--- config.mk ---
export PLATFORM = asap7
export DESIGN_NAME = data_mem_responder
export DESIGN_NICKNAME = d
export VERILOG_FILES = /design/src/rtl/mem_pkg.sv /design/src/rtl/sram_array_128x32.sv /design/src/rtl/data_mem_responder.sv
export SDC_FILE = /design/constraint.sdc
export NUM_CORES = 2
export LEC_CHECK = 0
export BUFFER_PORTS_ARGS = -buffer_cell BUFx4_ASAP7_75t_R
export CAP_MARGIN = 40
export CORE_ASPECT_RATIO = 0.9
export CORE_MARGIN = 1.5
export CORE_UTILIZATION = 56
export CORNER = BC
export DETAILED_ROUTE_END_ITERATION = 12
export GPL_TIMING_DRIVEN = 0
export PLACE_DENSITY = 0.74
export SLEW_MARGIN = 20
export SYNTH_ARGS = -nofsm -noshare
export SYNTH_HDL_FRONTEND = slang
export SYNTH_SLANG_ARGS = --single-unit
--- constraint.sdc ---
# times in ps, capacitances in fF
create_clock -name clk -period 350 [get_ports clk]
set_input_delay 17.5 -clock clk [delete_from_list [all_inputs] [get_ports clk]]
set_output_delay 17.5 -clock clk [all_outputs]
set_load 0.5 [all_outputs]
--- src/rtl/mem_pkg.sv ---
`timescale 1ns/1ps
`default_nettype none
// ============================================================================
// Module      : mem_pkg
// Description : Shared definitions for the data memory responder: default
//               geometry, counter width, FSM state encoding and a saturating
//               counter helper.
// Revision    : 1.0 - initial release
// ============================================================================
package mem_pkg;

    localparam int c_depth = 128;  // data words
    localparam int c_aw    = 7;    // word address width, c_depth == 2**c_aw
    localparam int c_dw    = 32;   // data word width
    localparam int c_cnt_w = 16;   // access counter width

    // Explicit 1-bit encoding: CLEAR is the reset state.
    typedef enum logic [0:0] {
        CLEAR = 1'b0,
        READY = 1'b1
    } state_t;

    // Increment that sticks at all-ones instead of wrapping.
    function automatic logic [c_cnt_w-1:0] sat_inc(input logic [c_cnt_w-1:0] value);
        if (value == {c_cnt_w{1'b1}}) begin
            return value;
        end
        return value + c_cnt_w'(1);
    endfunction

endpackage
`default_nettype wire

--- src/rtl/sram_array_128x32.sv ---
`timescale 1ns/1ps
`default_nettype none
// ============================================================================
// Module      : sram_array_128x32
// Description : Word storage with one synchronous write port and one
//               asynchronous (combinational) read port. No reset: contents
//               are initialised by the owner's clear sweep.
// Ports       : clk      - write clock
//               i_we     - write enable
//               i_waddr  - write word address
//               i_wdata  - write data
//               i_raddr  - read word address
//               o_rdata  - read data, combinational from i_raddr
// Revision    : 1.0 - initial release
// ============================================================================
module sram_array_128x32
    import mem_pkg::*;
#(
    parameter int DEPTH = c_depth,
    parameter int AW    = c_aw,
    parameter int DW    = c_dw
) (
    input  logic          clk,
    input  logic          i_we,
    input  logic [AW-1:0] i_waddr,
    input  logic [DW-1:0] i_wdata,
    input  logic [AW-1:0] i_raddr,
    output logic [DW-1:0] o_rdata
);

    logic [DW-1:0] r_mem [DEPTH];

    always_ff @(posedge clk) begin
        if (i_we) begin
            r_mem[i_waddr] <= i_wdata;
        end
    end

    // Zero-latency read: the core expects data in the same cycle it asks.
    assign o_rdata = r_mem[i_raddr];

endmodule
`default_nettype wire

--- src/rtl/data_mem_responder.sv ---
`timescale 1ns/1ps
`default_nettype none
// ============================================================================
// Module      : data_mem_responder
// Description : Data memory seen by the core through an SRAM-style,
//               active-low CEN/WEN/OEN interface, with a backdoor preload
//               port and saturating read/write access counters. After reset
//               the whole array is swept to zero (busy high) before any
//               access is honoured.
// Ports       : clk, rst_n         - clock, synchronous active-low reset
//               CEN, WEN, OEN      - core chip/write/output enables (low)
//               A, Data2Mem        - core word address and write data
//               ReadDataMem        - core read data (0 unless reading)
//               busy               - clear sweep in progress
//               ld_valid/ld_ready  - backdoor preload handshake
//               ld_addr, ld_data   - backdoor preload address and data
//               rd_cnt, wr_cnt     - accepted core reads / writes, saturating
// Revision    : 1.0 - initial release
// ============================================================================
module data_mem_responder
    import mem_pkg::*;
#(
    parameter int DEPTH = c_depth,
    parameter int AW    = c_aw,
    parameter int DW    = c_dw
) (
    input  logic               clk,
    input  logic               rst_n,
    input  logic               CEN,
    input  logic               WEN,
    input  logic               OEN,
    input  logic [AW-1:0]      A,
    input  logic [DW-1:0]      Data2Mem,
    output logic [DW-1:0]      ReadDataMem,
    output logic               busy,
    input  logic               ld_valid,
    output logic               ld_ready,
    input  logic [AW-1:0]      ld_addr,
    input  logic [DW-1:0]      ld_data,
    output logic [c_cnt_w-1:0] rd_cnt,
    output logic [c_cnt_w-1:0] wr_cnt
);

    localparam logic [AW-1:0] c_last_addr = AW'(DEPTH - 1);

    // ------------------------------------------------------------------
    // State
    // ------------------------------------------------------------------
    state_t               r_state;
    logic [AW-1:0]        r_sweep_ptr;
    logic [c_cnt_w-1:0]   r_rd_cnt;
    logic [c_cnt_w-1:0]   r_wr_cnt;

    // ------------------------------------------------------------------
    // Access decode
    // ------------------------------------------------------------------
    logic                 w_ready;
    logic                 w_core_sel;
    logic                 w_core_wr;
    logic                 w_core_rd;
    logic                 w_ld_ready;
    logic                 w_ld_acc;

    assign w_ready    = (r_state == READY);
    // CEN high masks WEN/OEN completely.
    assign w_core_sel = w_ready && !CEN;
    assign w_core_wr  = w_core_sel && !WEN;
    // A write with OEN also low is a write only, so WEN must be high here.
    assign w_core_rd  = w_core_sel && WEN && !OEN;
    // The single write port belongs to the core whenever it writes; the
    // preload port is stalled (not dropped) for that cycle.
    assign w_ld_ready = w_ready && !w_core_wr;
    assign w_ld_acc   = ld_valid && w_ld_ready;

    // ------------------------------------------------------------------
    // Write-port mux: sweep > core write > backdoor load
    // ------------------------------------------------------------------
    logic                 w_we;
    logic [AW-1:0]        w_waddr;
    logic [DW-1:0]        w_wdata;
    logic [DW-1:0]        w_rdata;

    always_comb begin
        w_we    = 1'b0;
        w_waddr = r_sweep_ptr;
        w_wdata = '0;
        if (!w_ready) begin
            w_we    = 1'b1;
        end else if (w_core_wr) begin
            w_we    = 1'b1;
            w_waddr = A;
            w_wdata = Data2Mem;
        end else if (w_ld_acc) begin
            w_we    = 1'b1;
            w_waddr = ld_addr;
            w_wdata = ld_data;
        end
    end

    sram_array_128x32 #(
        .DEPTH (DEPTH),
        .AW    (AW),
        .DW    (DW)
    ) u_sram (
        .clk     (clk),
        .i_we    (w_we),
        .i_waddr (w_waddr),
        .i_wdata (w_wdata),
        .i_raddr (A),
        .o_rdata (w_rdata)
    );

    // ------------------------------------------------------------------
    // FSM, sweep pointer and counters
    // ------------------------------------------------------------------
    always_ff @(posedge clk) begin
        if (!rst_n) begin
            r_state     <= CLEAR;
            r_sweep_ptr <= '0;
            r_rd_cnt    <= '0;
            r_wr_cnt    <= '0;
        end else begin
            case (r_state)
                CLEAR: begin
                    // The last word is zeroed on the same edge that leaves
                    // CLEAR, giving exactly DEPTH busy cycles.
                    if (r_sweep_ptr == c_last_addr) begin
                        r_state <= READY;
                    end
                    r_sweep_ptr <= r_sweep_ptr + AW'(1);
                end
                READY: begin
                    r_state <= READY;
                end
                default: begin
                    r_state <= CLEAR;
                end
            endcase

            if (w_core_rd) begin
                r_rd_cnt <= sat_inc(r_rd_cnt);
            end
            if (w_core_wr) begin
                r_wr_cnt <= sat_inc(r_wr_cnt);
            end
        end
    end

    // ------------------------------------------------------------------
    // Outputs
    // ------------------------------------------------------------------
    assign ReadDataMem = w_core_rd ? w_rdata : '0;
    assign busy        = (r_state == CLEAR);
    assign ld_ready    = w_ld_ready;
    assign rd_cnt      = r_rd_cnt;
    assign wr_cnt      = r_wr_cnt;

endmodule
`default_nettype wire

== After elaboration in Yosys (flattened, before gate mapping) ==
Memory sizes are Yosys's and may differ from the RTL's.
Cells that the tools add are included.

* Memories: 1
* Output and inout bits: 66
* RAM bits: 4096
* Flip-flop bits (word level): 40

* Equal/unequal tests: 5
* Bitwise logic cells: 1
* Mux-type cells: 22
* Reduce and logical (&&, ||, !) cells: 12
* Add/sub/neg operators: 3

{| class="wikitable"
|+ Memory list
! memory !! depth !! width !! read ports !! clocked after memory_dff !! write ports !! RTL line !! source
|-
| u_sram.r_mem || 128 || 32 || 1 || 0 || 1 || sram_array_128x32.sv:31 || <nowiki>logic [DW-1:0] r_mem [DEPTH];</nowiki>
|}

{| class="wikitable"
|+ Operators with widths
! cell !! count
|-
| 2-to-1 mux 32 bit || 4
|-
| adder 16 x 1 -> 16 bit, second input constant || 2
|-
| equality test 16 bit, second input constant || 2
|-
| 2-to-1 mux 16 bit || 2
|-
| 2-to-1 mux 7 bit || 3
|-
| 2-to-1 mux 1 bit || 12
|-
| adder 7 x 1 -> 7 bit, second input constant || 1
|-
| equality test 7 bit, second input constant || 1
|-
| logical AND 1 bit || 6
|-
| zero test 1 bit || 4
|-
| inequality test 2 bit, second input constant || 2
|-
| AND reduction 2 bit || 2
|-
| one-hot mux 1 bit (2 select lines) || 1
|-
| NOT 1 bit || 1
|}

== Depth between registers and ports, before layout ==
* Depth in word-level cells: 11
* Depth in mapped cells: 12

== Modules after synthesis ==
From an unflattened synthesis, not the netlist that was laid out.

* Cells, all modules: 21819
* Area, all modules: 2763.595 um^2

{| class="wikitable"
|+ Modules (own cells, without submodules)
! module !! area each (um^2) !! instances !! seq. area each (um^2) !! cells each
|-
| sram_array_128x32 || 2726.708 || 1 || 1194.394 || 21511
|-
| data_mem_responder || 36.887 || 1 || 11.664 || 308
|}

== Worst setup path after synthesis ==
No wires, ideal clock.

* Kind: reg2reg
* Start: reg r_state
* End: mem u_sram.r_mem[14][15] (netlist bit)
* Cell stages (with the launch flop): 12
* Setup slack: 56.0 ps
* Path buffers: 4
* Arrival: 278.9 ps
* Data required time: 334.9 ps
* Path through: DFFHQNx1 BUFx6f OR3x2 OA211x2 AO221x1 OR3x2 BUFx3 OR3x1 BUFx3 BUFx4f NAND2x1 OA21x2

* Cells in the longest elaborated chain, start to end: 10

{| class="wikitable"
|+ Ends and longest elaborated chain
! what !! RTL line !! source
|-
| from (decl) || data_mem_responder.sv:49 || <nowiki>state_t r_state;</nowiki>
|-
| from (signal assigned) || data_mem_responder.sv:118 || <nowiki>r_state <= CLEAR;</nowiki>
|-
| from (signal assigned) || data_mem_responder.sv:128 || <nowiki>r_state <= READY;</nowiki>
|-
| from (signal assigned) || data_mem_responder.sv:133 || <nowiki>r_state <= READY;</nowiki>
|-
| logical AND 1 bit || data_mem_responder.sv:66 || <nowiki>assign w_core_sel = w_ready && !CEN;</nowiki>
|-
| logical AND 1 bit || data_mem_responder.sv:67 || <nowiki>assign w_core_wr = w_core_sel && !WEN;</nowiki>
|-
| zero test 1 bit || data_mem_responder.sv:72 || <nowiki>assign w_ld_ready = w_ready && !w_core_wr;</nowiki>
|-
| logical AND 1 bit || data_mem_responder.sv:72 ||
|-
| logical AND 1 bit || data_mem_responder.sv:73 || <nowiki>assign w_ld_acc = ld_valid && w_ld_ready;</nowiki>
|-
| 2-to-1 mux 1 bit || data_mem_responder.sv:93 || <nowiki>end else if (w_ld_acc) begin</nowiki>
|-
| 2-to-1 mux 1 bit || data_mem_responder.sv:89 || <nowiki>end else if (w_core_wr) begin</nowiki>
|-
| 2-to-1 mux 1 bit || data_mem_responder.sv:87 || <nowiki>if (!w_ready) begin</nowiki>
|-
| 2-to-1 mux 1 bit || sram_array_128x32.sv:34 || <nowiki>if (i_we) begin</nowiki>
|-
| 2-to-1 mux 1 bit (not written as such) || sram_array_128x32.sv:35 || <nowiki>r_mem[i_waddr] <= i_wdata;</nowiki>
|-
| to (decl) || sram_array_128x32.sv:31 ||
|}

Parallel ways exist; a longest one is shown, timed or not.

== Final worst setup path ==
* Start: in A[0]
* End: out ReadDataMem[13]

* Cells in the longest elaborated chain, start to end: 2

{| class="wikitable"
|+ Ends and longest elaborated chain
! what !! RTL line !! source
|-
| from (decl) || data_mem_responder.sv:32 || <nowiki>input logic [AW-1:0] A,</nowiki>
|-
| memory read (128 x 32 bit) || n/a ||
|-
| 2-to-1 mux 32 bit || data_mem_responder.sv:152 || <nowiki>assign ReadDataMem = w_core_rd ? w_rdata : '0;</nowiki>
|-
| to (decl) || data_mem_responder.sv:34 || <nowiki>output logic [DW-1:0] ReadDataMem,</nowiki>
|}

No other way between the ends.

==> impl_metrics.ini <==
[run_status]
outcome = finished with violations
violations = negative setup slack

[timing]
timing.clock.skew_ps = 16.4
max_clk_rate_mhz = 2060
final_hold_viol_count = 0
slew_headroom_pct = 17.1
final_min_period_over_clock_period_pct = 139
count_of_pins_over_their_slew_limit = 0
period_needed_ps = 486
timing.final.setup_violations = 4002
final.setup.tns_ps = -91468
fin_ws_ps = -136
rsz0062_at_grt = true
max_slew.worst_pin.slew_ps = 265

[critical_path]
required_worst_endpoint_ps = 333
worstSetupStartpointType = input port
critPathArrivalTime_ps = 469
worstPathMaxFanout = 11
critical_path.most_common_cell = BUFx6f_ASAP7_75t_R
crit_family = buffers and inverters
cp_cell_instances = BUFx6f -> BUFx3 -> BUFx4f -> BUFx6f -> BUFx12f -> OA211x2 -> OR4x1 -> AO21x2 -> AND4x1 -> OR3x1 -> BUFx4
cp_slowest_cell = OA211x2_ASAP7_75t_R
critical_path.max_stage_delay_ps = 41
end_kind = output pin
cp.buffers_inverters = 6
criticalPathCategory = input port to output pin

[synthesis]
synth-warning-count = 1
synth.net_count = 21986
synthesis.area_um2 = 2830
ys_async_sr_fraction_pct = 0
yosysSeqAreaShare_pct = 42.6
post_synth.cell_area_avg_um2 = 0.129
synth_cells = 21902
yosys_register_bits = 4136
synth_ff_type = DFFHQNx1_ASAP7_75t_R
ys_types = 36

[die]
floorplan.io_pins = 150
floorplan.die_area_um2 = 5500
core_area_um2 = 5040
die_w_um = 78.0
start_util_pct = 56.2
std_cell_rows = 249
fp.dieH_um = 70.5

[clocking]
clk_transition_reported_paths_ps = 17
cts_tree = done
longest_clk_path_bufs = 4
cts_inserted_buffers = 205
clock_tree_root_driver_cell = BUFx16f_ASAP7_75t_R
skew_pair_late_insertion_delay_ps = 124
htree_num_levels = 4
cts.sink_count = 4136

[detailed_routing]
detail_route.vias_per_cell = 12.0
dr_iter_0_viols = 12456
num_vias = 285679
drt_drc = 0
routed_wire_length_per_instance_um = 7.83
antenna_left = 0
dr.pass1.iters = 9
wl_um = 187000

[cells_and_area]
antennaDiodeCount = 0
share_of_layout_cells_above_drive_strength_1_pct = 44.6
post-route-cell-area_um2 = 3120
syn2layout_area_growth_pct = 10.2
layout.cells.most_common_list = NAND2x1_ASAP7_75t_R (5777), OA21x2_ASAP7_75t_R (4343), DFFHQNx1_ASAP7_75t_R (4131), OA211x2_ASAP7_75t_R (1685), INVx1_ASAP7_75t_R (1458)
design.final.nets = 23051
final_common_cell = NAND2x1_ASAP7_75t_R
utilization_pct = 62.0

[placed_design]
placement.io_buffers = 144
place_area_um2 = 2870
place.detailed.hpwl_um = 125000
global_placement_routability_congestion = 0.896

[global_route]
track_usage_pct = 38.2
grt_pass1_wl_um = 218000
number_of_global_route_vias_before_repair = 195181
grt_remaining_overflow = 0
maximum_number_of_pins_on_one_net_before_global_route_repair = 27

[power]
power.ir.vdd_worst_v = 0.0156
p_leak_nw = 2390
power.density_cell_area_nw_per_um2 = 13800
totalPowerFinal_mw = 43.0

[run]
drv_cap = 0

[hold_path]
min_path_type = input port to register
## flip-flops by register name, summed over array words and instances, names as in the netlist
signal and flops:
u_sram.r_mem 4096, r_state 1, r_sweep_ptr 7, rd_cnt 16, wr_cnt 16
## logic make-up after synthesis
family,count (synthesis),synth area share [%]
xor gates and xnor gates,13,0.0736
and+or+nand+nor,7117,22.2
AOI/OAI and AO/OA,6946,26.5
DFF,4136,42.6
buffers and inverters,3690,8.59
## final timing paths
kind / startpoint / endpoint / slack, ps / cells after the start
max: A[0] / ReadDataMem[13] / -136 / 11
min: ld_data[16] / u_sram.r_mem[7][16] / 24 / 5
max reg2reg: r_state / u_sram.r_mem[106][7] / -53 / 16
min reg2reg: wr_cnt[15] / wr_cnt[15] / 40 / 1
## repair_timing
item	4_1_cts	5_1_grt
endpoints found under the hold margin	1276	0
cloned	36	39
hold buffers	242	0
setup buffers	212	187
resized for setup	1862	781
pin swaps	209	117
setup endpoints to repair	3936	4083
## metal layers
metal  global-route usage [%]  up-vias  routed length (um)
M5                       29.9     7127               26500
M3                       54.1    45381               59900
M2                       59.0   139767               35200
M6                       14.8     1128               14200
M7                       1.71        -                1910
M4                       43.0    17336               49400
M1                          -    74940                   -
## power breakdown
| group | total, mW | internal (mW) | switching (mW) |
|---|---|---|---|
| logic | 6.51 | 2.65 | 3.87 |
| clock network | 16.8 | 9.65 | 7.12 |
| registers | 19.7 | 19.0 | 0.686 |
| total | 43.0 | 31.3 | 11.7 |
## worst reg2reg max path: cells and delay by family (launching register included)
kind            cells  stage delay, ps
buf+inv            10             198
compound gates      3              77
simple gates        3              68
flops               1              42
## through the flow
step / instances / hold WS [ps] / setup slack, ps
floorplan: 21902 / 36.0 / 56.0
global placement: 22795 / 38.5 / -225
detailed placement: 22795 / 39.3 / -226
CTS: 23656 / 0.0980 / -90.5
global route: 23880 / 16.1 / -70.2
finish: 23880 / 24.4 / -136
## cell type report
class                   instances  area [um2]
fillers                     25367        1920
multi-input cells           14076        1390
inverters                    1461        64.0
repair buffers                858        84.9
plain buffers                2229         238
flip-flops and latches       4136        1210
clock inverters                57        6.27
well taps                     749        21.8
clock buffers                 314         112
## Yosys cell counts, types with 13 or more instances
library cell | count | area (um2)
OAI21x1_ASAP7_75t_R | 58 | 6.77
AND4x1_ASAP7_75t_R | 37 | 3.78
BUFx3_ASAP7_75t_R | 365 | 31.9
OA211x2_ASAP7_75t_R | 1685 | 197
OA33x2_ASAP7_75t_R | 29 | 4.23
OA21x2_ASAP7_75t_R | 4343 | 443
INVx1_ASAP7_75t_R | 1460 | 63.9
AND3x1_ASAP7_75t_R | 45 | 3.94
AND2x2_ASAP7_75t_R | 320 | 28.0
AO221x1_ASAP7_75t_R | 35 | 5.10
NAND2x1_ASAP7_75t_R | 5817 | 509
DFFHQNx1_ASAP7_75t_R | 4136 | 1210
XNOR2x2_ASAP7_75t_R | 13 | 2.08
AOI21x1_ASAP7_75t_R | 85 | 9.91
AO21x1_ASAP7_75t_R | 359 | 31.4
AOI211x1_ASAP7_75t_R | 176 | 30.8
AO32x1_ASAP7_75t_R | 76 | 8.86
OR2x2_ASAP7_75t_R | 243 | 21.3
OR4x1_ASAP7_75t_R | 446 | 45.5
OR5x1_ASAP7_75t_R | 14 | 1.63
OR3x1_ASAP7_75t_R | 179 | 15.7
AO33x2_ASAP7_75t_R | 82 | 12.0
BUFx6f_ASAP7_75t_R | 26 | 3.79
BUFx12f_ASAP7_75t_R | 30 | 7.87
BUFx4f_ASAP7_75t_R | 92 | 10.7
BUFx2_ASAP7_75t_R | 1716 | 125
No activity file was read; power rests on OpenSTA's default activity.
